<file path="src/rtl/alu_multicycle.sv">
// alu_multicycle: execute-stage ALU with single-cycle logic/arithmetic ops and
// iterative unsigned multiply/divide behind a start/busy/done handshake.
// All outputs are registered; busy stalls the pipeline while MULU/DIVU iterate.
module alu_multicycle #(
    parameter int WIDTH = 32,
    parameter int CNT_W = $clog2(WIDTH) + 1
) (
    input  logic             clk,
    input  logic             rst_n,
    input  logic             start,
    input  logic [3:0]       op,
    input  logic [WIDTH-1:0] a,
    input  logic [WIDTH-1:0] b,
    output logic             busy,
    output logic             done,
    output logic [WIDTH-1:0] result_lo,
    output logic [WIDTH-1:0] result_hi,
    output logic             zero,
    output logic             overflow,
    output logic             div_by_zero,
    output logic             illegal_op
);

    localparam int MSB = WIDTH - 1;

    typedef enum logic [1:0] {
        IDLE = 2'd0,
        MUL  = 2'd1,
        DIV  = 2'd2
    } state_t;

    typedef enum logic [3:0] {
        OP_AND  = 4'b0000,
        OP_OR   = 4'b0001,
        OP_ADD  = 4'b0010,
        OP_XOR  = 4'b0011,
        OP_NOR  = 4'b0100,
        OP_SLTU = 4'b0101,
        OP_SUB  = 4'b0110,
        OP_SLT  = 4'b0111,
        OP_MULU = 4'b1000,
        OP_DIVU = 4'b1001
    } op_t;

    // Architectural state
    state_t           state, state_n;
    logic             busy_n, done_n;
    logic [WIDTH-1:0] res_lo_n, res_hi_n;
    logic             zero_n, ovf_n, dbz_n, ill_n;

    // Iteration state: work_hi is the accumulator (MUL) or partial remainder (DIV);
    // work_lo holds the multiplier being shifted out (MUL) or the dividend being
    // shifted out while quotient bits shift in (DIV); operand is the latched
    // multiplicand or divisor.
    logic [CNT_W-1:0] cnt, cnt_n;
    logic [WIDTH-1:0] work_hi, work_hi_n;
    logic [WIDTH-1:0] work_lo, work_lo_n;
    logic [WIDTH-1:0] operand, operand_n;

    // Single-cycle datapath
    logic [WIDTH-1:0] sum, diff;
    logic [WIDTH-1:0] sc_lo;
    logic             sc_ovf, sc_ill;

    // Iteration datapath
    logic [WIDTH-1:0] mul_addend;
    logic [WIDTH:0]   mul_sum;
    logic [WIDTH-1:0] mul_hi, mul_lo;
    logic [WIDTH:0]   rem_shift;
    logic             div_ge;
    logic [WIDTH-1:0] div_rem, div_quo;

    assign sum  = a + b;
    assign diff = a - b;

    // Result and flags of the single-cycle operations, decoded from op
    always_comb begin
        sc_lo  = '0;
        sc_ovf = 1'b0;
        sc_ill = 1'b0;
        case (op)
            OP_AND:  sc_lo = a & b;
            OP_OR:   sc_lo = a | b;
            OP_ADD: begin
                sc_lo  = sum;
                sc_ovf = (a[MSB] == b[MSB]) && (sum[MSB] != a[MSB]);
            end
            OP_XOR:  sc_lo = a ^ b;
            OP_NOR:  sc_lo = ~(a | b);
            OP_SLTU: sc_lo = {{(WIDTH-1){1'b0}}, (a < b)};
            OP_SUB: begin
                sc_lo  = diff;
                sc_ovf = (a[MSB] != b[MSB]) && (diff[MSB] != a[MSB]);
            end
            OP_SLT:  sc_lo = {{(WIDTH-1){1'b0}}, ($signed(a) < $signed(b))};
            OP_MULU, OP_DIVU: sc_lo = '0;
            default: sc_ill = 1'b1;
        endcase
    end

    // One shift-add multiply step: {work_hi, work_lo} is the running 2*WIDTH product
    // register; the carry out of the add becomes the new top bit as it shifts right.
    always_comb begin
        mul_addend = work_lo[0] ? operand : '0;
        mul_sum    = {1'b0, work_hi} + {1'b0, mul_addend};
        mul_hi     = mul_sum[WIDTH:1];
        mul_lo     = {mul_sum[0], work_lo[WIDTH-1:1]};
    end

    // One restoring-divide step: bring in the next dividend bit, subtract the
    // divisor if it fits, and shift the resulting quotient bit into work_lo.
    always_comb begin
        rem_shift = {work_hi, work_lo[MSB]};
        div_ge    = (rem_shift >= {1'b0, operand});
        div_rem   = div_ge ? (rem_shift[MSB:0] - operand) : rem_shift[MSB:0];
        div_quo   = {work_lo[MSB-1:0], div_ge};
    end

    // FSM next-state and registered-output next values
    always_comb begin
        state_n   = state;
        busy_n    = busy;
        done_n    = 1'b0;
        res_lo_n  = result_lo;
        res_hi_n  = result_hi;
        zero_n    = zero;
        ovf_n     = overflow;
        dbz_n     = div_by_zero;
        ill_n     = illegal_op;
        cnt_n     = cnt;
        work_hi_n = work_hi;
        work_lo_n = work_lo;
        operand_n = operand;

        case (state)
            IDLE: begin
                if (start) begin
                    if (op == OP_MULU) begin
                        operand_n = a;
                        work_lo_n = b;
                        work_hi_n = '0;
                        cnt_n     = CNT_W'(WIDTH);
                        busy_n    = 1'b1;
                        state_n   = MUL;
                    end else if ((op == OP_DIVU) && (b != '0)) begin
                        operand_n = b;
                        work_lo_n = a;
                        work_hi_n = '0;
                        cnt_n     = CNT_W'(WIDTH);
                        busy_n    = 1'b1;
                        state_n   = DIV;
                    end else if (op == OP_DIVU) begin
                        // Divide by zero: all-ones quotient, dividend as remainder
                        done_n   = 1'b1;
                        res_lo_n = '1;
                        res_hi_n = a;
                        zero_n   = 1'b0;
                        ovf_n    = 1'b0;
                        dbz_n    = 1'b1;
                        ill_n    = 1'b0;
                    end else begin
                        done_n   = 1'b1;
                        res_lo_n = sc_lo;
                        res_hi_n = '0;
                        zero_n   = (sc_lo == '0);
                        ovf_n    = sc_ovf;
                        dbz_n    = 1'b0;
                        ill_n    = sc_ill;
                    end
                end
            end

            MUL: begin
                work_hi_n = mul_hi;
                work_lo_n = mul_lo;
                cnt_n     = cnt - CNT_W'(1);
                if (cnt == CNT_W'(1)) begin
                    done_n   = 1'b1;
                    busy_n   = 1'b0;
                    res_hi_n = mul_hi;
                    res_lo_n = mul_lo;
                    zero_n   = (mul_lo == '0);
                    ovf_n    = 1'b0;
                    dbz_n    = 1'b0;
                    ill_n    = 1'b0;
                    state_n  = IDLE;
                end
            end

            DIV: begin
                work_hi_n = div_rem;
                work_lo_n = div_quo;
                cnt_n     = cnt - CNT_W'(1);
                if (cnt == CNT_W'(1)) begin
                    done_n   = 1'b1;
                    busy_n   = 1'b0;
                    res_hi_n = div_rem;
                    res_lo_n = div_quo;
                    zero_n   = (div_quo == '0);
                    ovf_n    = 1'b0;
                    dbz_n    = 1'b0;
                    ill_n    = 1'b0;
                    state_n  = IDLE;
                end
            end

            default: begin
                state_n = IDLE;
                busy_n  = 1'b0;
            end
        endcase
    end

    // State and output registers; reset aborts any operation without a done pulse
    always_ff @(posedge clk or negedge rst_n) begin
        if (!rst_n) begin
            state       <= IDLE;
            busy        <= 1'b0;
            done        <= 1'b0;
            result_lo   <= '0;
            result_hi   <= '0;
            zero        <= 1'b0;
            overflow    <= 1'b0;
            div_by_zero <= 1'b0;
            illegal_op  <= 1'b0;
            cnt         <= '0;
            work_hi     <= '0;
            work_lo     <= '0;
            operand     <= '0;
        end else begin
            state       <= state_n;
            busy        <= busy_n;
            done        <= done_n;
            result_lo   <= res_lo_n;
            result_hi   <= res_hi_n;
            zero        <= zero_n;
            overflow    <= ovf_n;
            div_by_zero <= dbz_n;
            illegal_op  <= ill_n;
            cnt         <= cnt_n;
            work_hi     <= work_hi_n;
            work_lo     <= work_lo_n;
            operand     <= operand_n;
        end
    end

endmodule

</file>
<file path="config.mk">
export PLATFORM = asap7
export DESIGN_NAME = alu_multicycle
export DESIGN_NICKNAME = d
export VERILOG_FILES = /design/src/rtl/alu_multicycle.sv
export SDC_FILE = /design/constraint.sdc
export NUM_CORES = 1
export LEC_CHECK = 0
export BUFFER_PORTS_ARGS = -buffer_cell BUFx4_ASAP7_75t_R
export CAP_MARGIN = 20
export CORE_UTILIZATION = 64
export CORNER = TC
export CTS_CLUSTER_DIAMETER = 25
export DETAILED_ROUTE_END_ITERATION = 6
export PLACE_DENSITY = 0.88
export SLEW_MARGIN = 40
export SYNTH_ARGS = -nofsm -noshare
export SYNTH_HDL_FRONTEND = slang
export SYNTH_SLANG_ARGS = --single-unit
</file>
<file path="constraint.sdc">
# times in ps, capacitances in fF
create_clock -name clk -period 1981 [get_ports clk]
set_input_delay 198.1 -clock clk [delete_from_list [all_inputs] [get_ports clk]]
set_output_delay 198.1 -clock clk [all_outputs]
set_load 10 [all_outputs]
</file>
==> summary.md, run 1 <==
| Metric | Value |
|---|---|
| Outcome | finished, final reports clean |
| Io pins | 141 |
| M3 GRT Util | around 36% |
| Prevailing post-synth register cell | DFFASRHQNx1 |
| Tmin final | 770 ps |
| Die W | 24.5 um |
| Max Cap Viol | 0 |
| Avg Synthesized Cell Area | 0.119 um2 |
| Area leader, netlist | DFFASRHQNx1 |
| Global placement routability congestion | 0.623 |
| Core footprint | approximately 500 um2 |
| Setup violators final | 0 |
| Seq pwr share | between 20 and 25% |
| Setup Buffers After CTS | 0 |
| Clock network power share | 13.6% |
| DIE AREA | 602 um2 |
| CTS buffer count | 17 |
| Fin Setup TNS | 0 ps |
| DRT antenna net count | 0 |
| GRT Total Usage | 17.0% |
| CTS root buf | BUFx8 |
| RSZ-0062 raised after global routing | no |
| Clk slew on worst S/H paths | around 18 ps |
| DP Worst Slack | 1153 ps |
| 1st-iter DRT viols | between 800 and 900 |
| Top cells by area, synth | DFFASRHQNx1 20%, XNOR2x2 7.4%, AO21x1 7.2%, OA21x2 6.7%, AND2x2 6.0% |
| Fmax | 1.30 GHz |
| Unique masters post-synth | 50 |
| Num Clock Sinks | 174 |
| M2 GRT Util | a little under two fifths |
| Most frequent cells in the layout | 265 x AO21x1, 223 x AND2x2, 217 x INVx1 |
| Diodes inserted | 0 |
| NetSw | 391 uW |
| Required time of the worst setup path | about 2000 ps |
| Crit Path Max Fanout | 90 |
| CTS tree | done |
| Fin. Hold Viols | 0 |
| First-pass GRT wire length | 13200 um |
| Critical path data arrival time | 838 ps |
| Clk buf depth | 2 |
| Setup slack after layout | 1211 ps |
| Resized cells post-CTS | 0 |
| Area Growth Syn to Fin | 7.08% |
| Leak Pwr | 0.268 uW |
| Worst skew pair latency | 82 ps |
| Cts hold-fix bufs | 0 |
| Rows | between 80 and 90 |
| CP Launch Type | primary input |
| Top cell type's share of synthesized area | 20.3% |
| Port Buffer Count | 140 |
| DR vias/cell | around 9.1 |
| Sequential fraction of the synthesis area | 20.3% |
| Register bit count reported by yosys | around 170 |
| GR Overflow Total | 0 |
| Post-synth ARST share | 100% |
| Layout Nets | roughly 3000 |
| Power density over the cells | 2480 nW/um2 |
| TritonRoute pass-1 iters | 4 |
| Internal power | 474 uW |
| Largest net degree at the start of global routing | around 110 |
| Routed wire length per instance | 2.92 um |
| Tcrit/Tclk final | around 39% |
| Hold Crit Class | flip-flop to flip-flop |
| Post-Syn Instances | between 2000 and 3000 |
| Clock Skew | 7.59 ps |
| Comb pwr share | 64.6% |
| Vias post-DR | 27800 |
| Critical path type | primary input to flip-flop |
| Grt peak-use layer | M2 |
| Commonest non-fill, non-tap cell in the layout | AO21x1 |
| Syn. warnings | 1 |
| Rel. slew slack | 34.9% |
| Slew Limit Fails | 0 |
| Starting density of the core | about 65% |
| Switching power share of the total | 45.2% |
| Post-Syn Area | around 330 um2 |
| Worst slew pin tran | 208 ps |
| Drt total wl | 8870 um |
| Global Route M4 Usage | 4.67% |
| Share of cells above drive strength 1 | 40.0% |
| DRC Markers | 0 |
| Vias in the first global route | between 20000 and 25000 |
| Crit. End Element | flip-flop |
| Hpwl dp | 6650 um |
| Chip Height | 24.5 um |
| Maximum vdd drop | about 1400 uV |
| H-tree depth | 4 |
==> cell type report <==
class / count / area (um2)
inverters: 220 / 9.67
clock inverters: 15 / 3.60
multi-input cells: 2100 / 232
repair buffers: 171 / 19.4
flip-flops and latches: 174 / 66.0
well taps: 166 / 4.84
fillers: 2415 / 155
tie cells: 174 / 7.61
clock buffers: 17 / 5.31
==> power by group through the flow <==
stage | clock network [uW] | logic, uW | registers [uW]
2_1_floorplan | 0 | 498 | 164
3_3_place_gp | 0 | 535 | 190
3_5_place_dp | 0 | 545 | 189
4_1_cts | 117 | 548 | 187
5_1_grt | 120 | 574 | 190
6_report | 118 | 559 | 189
==> layer usage <==
| layer | vias to the layer above | routed length (um) |
|---|---|---|
| M1 | 9656 | - |
| M7 | - | 0 |
| M6 | 0 | 3 |
| M5 | 4 | 301 |
| M4 | 290 | 1540 |
| M3 | 2966 | 4500 |
| M2 | 14900 | 2530 |
==> cells in the mapped netlist, types with 74 or more instances <==
master / count
AND3x1: 111
MAJx2: 74
INVx1: 218
BUFx2: 193
DFFASRHQNx1: 174
XNOR2x2: 149
AO21x1: 266
OA21x2: 212
NAND2x1: 203
AOI21x1: 105
NOR2x1: 102
AND2x2: 223
==> through the flow <==
stage	std cells	hold slack, ps	utilization (%)	area [um2]	power [uW]
3_5_place_dp	2998	57.6	66.9	337	734
3_3_place_gp	2988	58.0	66.6	335	725
4_1_cts	3030	57.8	68.7	346	852
6_report	3037	57.1	69.1	348	865
5_1_grt	3037	58.6	69.1	348	885
2_1_floorplan	2898	55.1	-	333	662
==> sequential cells by signal, indices dropped and copies added, names as in the netlist <==
signal and count:
div_by_zero 1, illegal_op 1, overflow 1, busy 1, operand 32, zero 1
work_hi 32, result_lo 32, work_lo 32, done 1, state 2, cnt 6
result_hi 32
==> cells by family (layout without fill, tap and decap cells) <==
family | after synthesis | after routing | share of synthesized area (%)
compound gates | 939 | 939 | 33.3
xor+xnor | 203 | 203 | 10.0
fa+ha+maj | 80 | 80 | 3.36
buf+inv | 450 | 423 | 8.44
flops | 174 | 174 | 20.3
other cells | 1 | 174 | 0.0135
simple gates | 878 | 878 | 24.6
==> worst paths after layout <==
path | startpoint | to | slack, ps | depth (start not counted)
hold reg to reg | result_lo[21] | result_lo[21] | 57 | 1
setup / recovery | op[0] | result_lo[4] | 1211 | 12
min in group asynchronous | rst_n | work_hi[31] | 121 | 1
max in group asynchronous | rst_n | result_hi[1] | 1675 | 4
setup reg to reg | work_lo[31] | result_hi[24] | 1247 | 15
hold / removal | result_lo[21] | result_lo[21] | 57 | 1
==> critical path: stages <==
cell	delay (ps)
BUFx4	46
INVx1	101
OR3x1	97
INVx1	56
AO21x1	38
INVx1	14
AND4x1	50
AOI21x1	25
BUFx6f	64
OR3x1	56
AO21x1	23
OA21x2	17
(Power assumes the default switching activity.)
==> inputs of run 2 (changes only) <==
--- a/config.mk
+++ b/config.mk
@@ -5,13 +5,14 @@
 export SDC_FILE = /design/constraint.sdc
 export NUM_CORES = 1
 export LEC_CHECK = 0
+export ABC_AREA = 1
 export BUFFER_PORTS_ARGS = -buffer_cell BUFx4_ASAP7_75t_R
 export CAP_MARGIN = 20
-export CORE_UTILIZATION = 64
+export CORE_UTILIZATION = 63
 export CORNER = TC
 export CTS_CLUSTER_DIAMETER = 25
 export DETAILED_ROUTE_END_ITERATION = 6
-export PLACE_DENSITY = 0.88
+export PLACE_DENSITY = 0.87
 export SLEW_MARGIN = 40
 export SYNTH_ARGS = -nofsm -noshare
 export SYNTH_HDL_FRONTEND = slang
==> constraint.sdc (replaced) <==
# times in ps, capacitances in fF
create_clock -name clk -period 730 [get_ports clk]
set_input_delay 73 -clock clk [delete_from_list [all_inputs] [get_ports clk]]
set_output_delay 73 -clock clk [all_outputs]
set_load 10 [all_outputs]
==> run 2 against run 1 <==
Effect of this change: clock skew is 2.3 ps higher; worst setup slack worse by 1100 ps; clock-buffer cell count is 1 higher; sequential power is 120% higher; non-clock buffer count is 3 higher; register-to-register slack worse by 1100 ps; via count is 0.36% higher; critical endpoint is now result_hi[0]; wire length is 3.1% higher; global-route usage is 0.63 points higher; synthesized area is 0.57% higher; power is 140% higher.
==> summary.md, run 2 <==
| Metric | Value |
|---|---|
| Outcome | finished, final reports clean |
| Starting density of the core | 63.4% |
| Port Buffer Count | 140 |
| Cts hold-fix bufs | 1 |
| Worst skew pair latency | between 80 and 90 ps |
| Max Cap Viol | 0 |
| Sequential fraction of the synthesis area | ~20% |
| Worst reg2reg path startpoint | work_lo[31] |
| CP max stage cell | DFFASRHQNx1 |
| Largest net degree at the start of global routing | 120 |
| CP bufs+invs | 4 |
| TritonRoute pass-1 iters | 5 |
| Crit. End Element | flip-flop |
| Crit Path Max Fanout | 29 |
| H-tree depth | 4 |
| Fin. Hold Viols | 0 |
| Rows | 84 |
| Unique masters post-synth | 44 |
| Global placement routability congestion | 0.668 |
| Grt peak-use layer | M3 |
| Leak Pwr | between 0.2 and 0.3 uW |
| Post-Syn Area | 327 um2 |
| Drt total wl | 9140 um |
| GR Overflow Total | 0 |
| Core footprint | 516 um2 |
| CTS root buf | BUFx8 |
| Avg Synthesized Cell Area | ~0.11 um2 |
| Post-route cell area | about 360 um2 |
| CP Launch Type | flip-flop |
| CTS buffer count | 17 |
| Maximum vdd drop | 3230 uV |
| Register bit count reported by yosys | 174 |
| Placement-stage cell area | 346 um2 |
| Setup Buffers After CTS | 0 |
| DR vias/cell | 8.15 |
| Switching power share of the total | 49.1% |
| Setup violators final | 0 |
| GRT Total Usage | 17.6% |
| Tmin final | 585 ps |
| Tot Pwr | around 2100 uW |
| Cell with the most instances after synthesis | INVx1 |
| Resized cells post-CTS | 0 |
| Syn. warnings | 1 |
| Critical path type | flip-flop to flip-flop |
| Vias in the first global route | ~25000 |
| Layout Nets | 3314 |
| Crit-path most repeated cell | AOI21x1 |
| DRC Markers | 0 |
| Area Growth Syn to Fin | 9.41% |
| Tcrit/Tclk final | around four fifths |
| Comb pwr share | 64.4% |
| Num Clock Sinks | 174 |
| 1st-iter DRT viols | 698 |
| Hpwl dp | 7350 um |
| Fin Setup TNS | 0 ps |
| First-pass GRT wire length | 13600 um |
| Post-synth ARST share | 100% |
| Top delay family on crit path | compound AO/OA/AOI/OAI gates |
| Clk buf depth | 2 |
| Required time of the worst setup path | 789 ps |
| Critical path data arrival time | 644 ps |
| Global Route M4 Usage | under 10% |
| Rel. slew slack | 44.4% |
| Critical Path Start | work_lo[31] |
| Fmax | 1.71 GHz |
| Power density over the cells | 5770 nW/um2 |
| Hold Crit Class | primary input to asynchronous set/reset pin |
| RSZ-0062 raised after global routing | no |
| M2 GRT Util | 36.6% |
| Post-Syn Instances | 2995 |
| Clock network power share | 15.7% |
| Share of cells above drive strength 1 | 21.5% |
| Die W | about 25 um |
| DIE AREA | 614 um2 |
| DRT antenna net count | 0 |
| CP max stage delay | between 70 and 80 ps |
| Seq pwr share | 19.9% |
| M3 GRT Util | 38.0% |
| Vias post-DR | between 20000 and 30000 |
| NetSw | 1010 uW |
| Top cell type's share of synthesized area | 20.2% |
| Clock Skew | approximately 10 ps |
| Worst-path cell chain | INVx1, NOR2x1, FAx1, INVx1, FAx1, NAND3x1, AOI21x1, OAI21x1, OAI21x1, AOI21x1, OAI21x1, AOI21x1, INVx2, BUFx6f, AND2x2, OA21x2, AOI21x1 |
| Diodes inserted | 0 |
| Clk slew on worst S/H paths | 15 ps |
| Commonest non-fill, non-tap cell in the layout | INVx1 |
| Prevailing post-synth register cell | DFFASRHQNx1 |
| Io pins | 141 |
| Internal power | 1050 uW |
| Worst slew pin tran | 178 ps |
| Most frequent cells after synthesis | 493 x INVx1, 362 x NAND2x1, 326 x AO21x1, 290 x NOR2x1, 217 x OAI21x1 |
| Slew Limit Fails | 0 |
| Routed wire length per instance | around 2.7 um |
| CTS tree | done |
| Filler cells | 2518 |
| Chip Height | 24.8 um |
| Top cells by area, synth | DFFASRHQNx1 20%, NAND2x1 9.7%, AO21x1 8.7%, NOR2x1 7.8%, OAI21x1 7.7% |
| Area leader, netlist | DFFASRHQNx1 |
| Most frequent cells in the layout | 493 x INVx1, 362 x NAND2x1, 326 x AO21x1 |
## run 2: cell count changes after synthesis, moves of 64 or more
cell	previous run	this run
OAI21x1	35	217
NOR2x1	102	290
OA21x2	212	117
NAND2x1	203	362
BUFx2	193	86
OA211x2	69	5
XNOR2x2	149	62
AND2x2	223	148
AOI21x1	105	216
INVx1	218	493
## run 2: routing by layer
| layer | wire length, um | vias to the layer above |
|---|---|---|
| M7 | 10 | - |
| M6 | 14 | 4 |
| M5 | 386 | 15 |
| M4 | 1560 | 308 |
| M3 | 4680 | 2693 |
| M2 | 2500 | 14800 |
| M1 | - | 10100 |
## run 2: kinds of logic after synthesis
logic type                 after synthesis  synth area share (%)
AOI/OAI and AO/OA                     1012                  33.8
adders and majority gates               17                 0.816
buffers and inverters                  634                  9.99
other                                    1                0.0134
xor gates and xnor gates               135                  6.63
DFF                                    174                  20.2
and+or+nand+nor                       1022                  28.6
## run 2: worst paths after layout
| check | slack, ps | cells past startpoint | end |
|---|---|---|---|
| setup / recovery | 145 | 17 | result_hi[0] |
| max in group asynchronous | 517 | 5 | operand[2] |
| min in group clk | 24 | 2 | illegal_op |
| hold / removal | 15 | 2 | result_hi[30] |
| hold reg to reg | 57 | 1 | work_lo[8] |
| setup reg to reg | 145 | 17 | result_hi[0] |
## run 2: power groups by stage
stage	sequential [uW]	clock (uW)	combinational [uW]
floorplan	401	0	1130
global placement	411	0	1280
detailed placement	413	0	1300
CTS	409	324	1310
global route	414	334	1370
finish	411	325	1330
## run 2: through the flow
stage | setup slack, ps | cells | hold WS [ps] | util, %
floorplan | 253 | 3168 | 51.8 | -
CTS | 174 | 3412 | 11.6 | 69.0
detailed placement | 112 | 3379 | 56.6 | 67.2
global placement | 79.8 | 3374 | 56.4 | 67.0
finish | 145 | 3418 | 15.4 | 69.4
global route | 141 | 3418 | 14.1 | 69.4
## run 2: cell type report
class                      count  area [um2]  share of cell area (%)
clock buffer                  18        5.51                    1.54
clock inverter                14        3.82                    1.07
inverter                     510        22.6                    6.31
multi-input combinational   2186         228                    63.8
sequential                   174        66.0                    18.4
tap                          168        4.90                    1.37
tie                          174        7.61                    2.13
timing repair buffer         174        19.1                    5.33
==> inputs of run 3 (changes only) <==
--- a/config.mk
+++ b/config.mk
@@ -8,11 +8,11 @@
 export ABC_AREA = 1
 export BUFFER_PORTS_ARGS = -buffer_cell BUFx4_ASAP7_75t_R
 export CAP_MARGIN = 20
-export CORE_UTILIZATION = 63
+export CORE_UTILIZATION = 57
 export CORNER = TC
 export CTS_CLUSTER_DIAMETER = 25
 export DETAILED_ROUTE_END_ITERATION = 6
-export PLACE_DENSITY = 0.87
+export PLACE_DENSITY = 0.83
 export SLEW_MARGIN = 40
 export SYNTH_ARGS = -nofsm -noshare
 export SYNTH_HDL_FRONTEND = slang
==> constraint.sdc (replaced) <==
# times in ps, capacitances in fF
create_clock -name clk -period 530 [get_ports clk]
set_input_delay 53 -clock clk [delete_from_list [all_inputs] [get_ports clk]]
set_output_delay 53 -clock clk [all_outputs]
set_load 10 [all_outputs]
==> run 3 against run 2 <==
Effect of this change: clock power grew 40%; combinational power up 38%; die area increased by 9.7%; register-to-register slack got worse by 140 ps; worst setup slack worse by 140 ps; via count is 0.57% higher; critical path type unchanged; critical endpoint is now work_hi[11].
==> summary.md, run 3 (synthesis results as in run 2) <==
| Metric | Value |
|---|---|
| Outcome | finished, final reports clean |
| 1st-iter DRT viols | 685 |
| H-tree depth | 4 |
| Critical path type | flip-flop to flip-flop |
| Share of cells above drive strength 1 | 21.9% |
| Crit. End Element | flip-flop |
| Rel. slew slack | 43.4% |
| Crit Path Max Fanout | 42 |
| Clk slew on worst S/H paths | 16 ps |
| CTS buffer count | 17 |
| M3 GRT Util | about 35% |
| Starting density of the core | a little under three fifths |
| Slew Limit Fails | 0 |
| DIE AREA | 673 um2 |
| GR Overflow Total | 0 |
| Clock Skew | approximately 9 ps |
| Largest net degree at the start of global routing | 99 |
| Global placement routability congestion | 0.696 |
| Comb pwr share | 64.3% |
| Port Buffer Count | 140 |
| Fin Setup TNS | 0 ps |
| M3 WL | 4780 um |
| Hold Crit Class | primary input to asynchronous set/reset pin |
| Clock network power share | 15.9% |
| DRC Markers | 0 |
| Max Cap Viol | 0 |
| GRT Total Usage | 16.5% |
| Clk buf depth | 2 |
| DRT M2 WL | ~2700 um |
| CTS tree | done |
| CTS root buf | BUFx8 |
| Switching power share of the total | 49.4% |
| Global Route M4 Usage | between 3 and 4% |
| Critical path data arrival time | 581 ps |
| Power density over the cells | ~8000 nW/um2 |
| Post-route cell area | 359 um2 |
| Rows | 88 |
| M2 GRT Util | between 30% and 40% |
| Drt total wl | 9370 um |
| Core footprint | around 570 um2 |
| Fin. Hold Viols | 0 |
| Area Growth Syn to Fin | 9.75% |
| TritonRoute pass-1 iters | 6 |
| Internal power | 1450 uW |
| Fmax | around 1.9 GHz |
| Grt peak-use layer | M3 |
| WL M4 | 1450 um |
| Vias post-DR | 28000 |
| DRT antenna net count | 0 |
| First-pass GRT wire length | about 14000 um |
| Seq pwr share | 19.8% |
| Die W | 25.9 um |
| Tcrit/Tclk final | 98.7% |
| Setup violators final | 0 |
| Filler cells | 2853 |
| Commonest non-fill, non-tap cell in the layout | INVx1 |
| Worst skew pair latency | 84 ps |
| Most frequent cells in the layout | 492 x INVx1, 362 x NAND2x1, 326 x AO21x1 |
| Leak Pwr | 0.269 uW |
| Placement-stage cell area | ~350 um2 |
| Chip Height | 25.9 um |
| NetSw | between 1000 and 1500 uW |
| Maximum vdd drop | 4430 uV |
| Routed wire length per instance | between 2 and 3 um |
| Layout Nets | 3328 |
| Required time of the worst setup path | between 500 and 600 ps |
| Diodes inserted | 0 |
| Io pins | about 140 |
| Num Clock Sinks | 174 |
| Vias in the first global route | 25300 |
| DR vias/cell | 8.15 |
| CP Launch Type | flip-flop |
| Tmin final | 523 ps |
| Hpwl dp | 7630 um |
| Worst slew pin tran | around 180 ps |
run 3: critical path, stage by stage (launching register included):
cell	delay [ps]
DFFASRHQNx1	63
INVx1	23
NOR2x1	18
FAx1	35
INVx1	24
FAx1	42
NAND3x1	21
AOI21x1	16
OAI21x1	20
OAI21x1	26
AOI21x1	20
OAI21x1	24
AOI21x1	18
INVx2	12
BUFx6f	34
OA21x2	41
AOI22x1	15
NAND2x1	21
run 3: routing by layer:
layer	vias up	part of all wire, %
M7	-	0
M2	15000	28
M4	347	15
M5	11	5.1
M1	10100	-
M6	0	0.085
M3	2622	51
run 3: what timing repair did:
item                       in CTS  in global routing
setup endpoints to repair       0                  7
resized for setup               0                  1
hold buffers                    2                  0
hold endpoints to repair       23                  0
setup buffers                   0                  1
run 3: worst paths after layout:
check                           cells past startpoint  slack (ps)      endpoint         from
worst max-delay path                               17           7   work_hi[11]  work_lo[31]
worst min-delay path                                3           6   operand[27]        rst_n
worst max register to register                     17           7   work_hi[11]  work_lo[31]
worst min register to register                      1          56    work_lo[5]   work_lo[5]
max in group asynchronous                           5         370  result_hi[8]        rst_n
min in group clk                                    2          11    illegal_op        op[3]
run 3: area by class of cell:
type | count | area, um2 | share of cell area (%)
well taps | 176 | 5.13 | 1.43
clock inverters | 15 | 4.08 | 1.14
inverters | 510 | 22.6 | 6.29
clock buffers | 17 | 5.31 | 1.48
tie cells | 174 | 7.61 | 2.12
repair buffers | 188 | 19.9 | 5.54
multi-input cells | 2186 | 228 | 63.6
flip-flops and latches | 174 | 66.0 | 18.4
run 3: power groups by stage:
stage / Clock, uW / Combinational (uW) / Sequential [uW]
finish: 455 / 1840 / 567
global route: 465 / 1900 / 572
CTS: 453 / 1820 / 565
detailed placement: 0 / 1810 / 571
global placement: 0 / 1790 / 569
floorplan: 0 / 1560 / 552
run 3: stage by stage:
stage	hold slack, ps	power (uW)	cells	utilization (%)	setup WS (ps)
after floorplan	31.8	2110	3168	-	66.5
after global placement	56.2	2350	3403	61.3	32.7
after detailed placement	56.8	2380	3405	61.4	23.0
after CTS	6.12	2840	3439	63.1	23.2
after global routing	5.29	2930	3440	63.1	-0.147
final	6.15	2870	3440	63.1	6.93
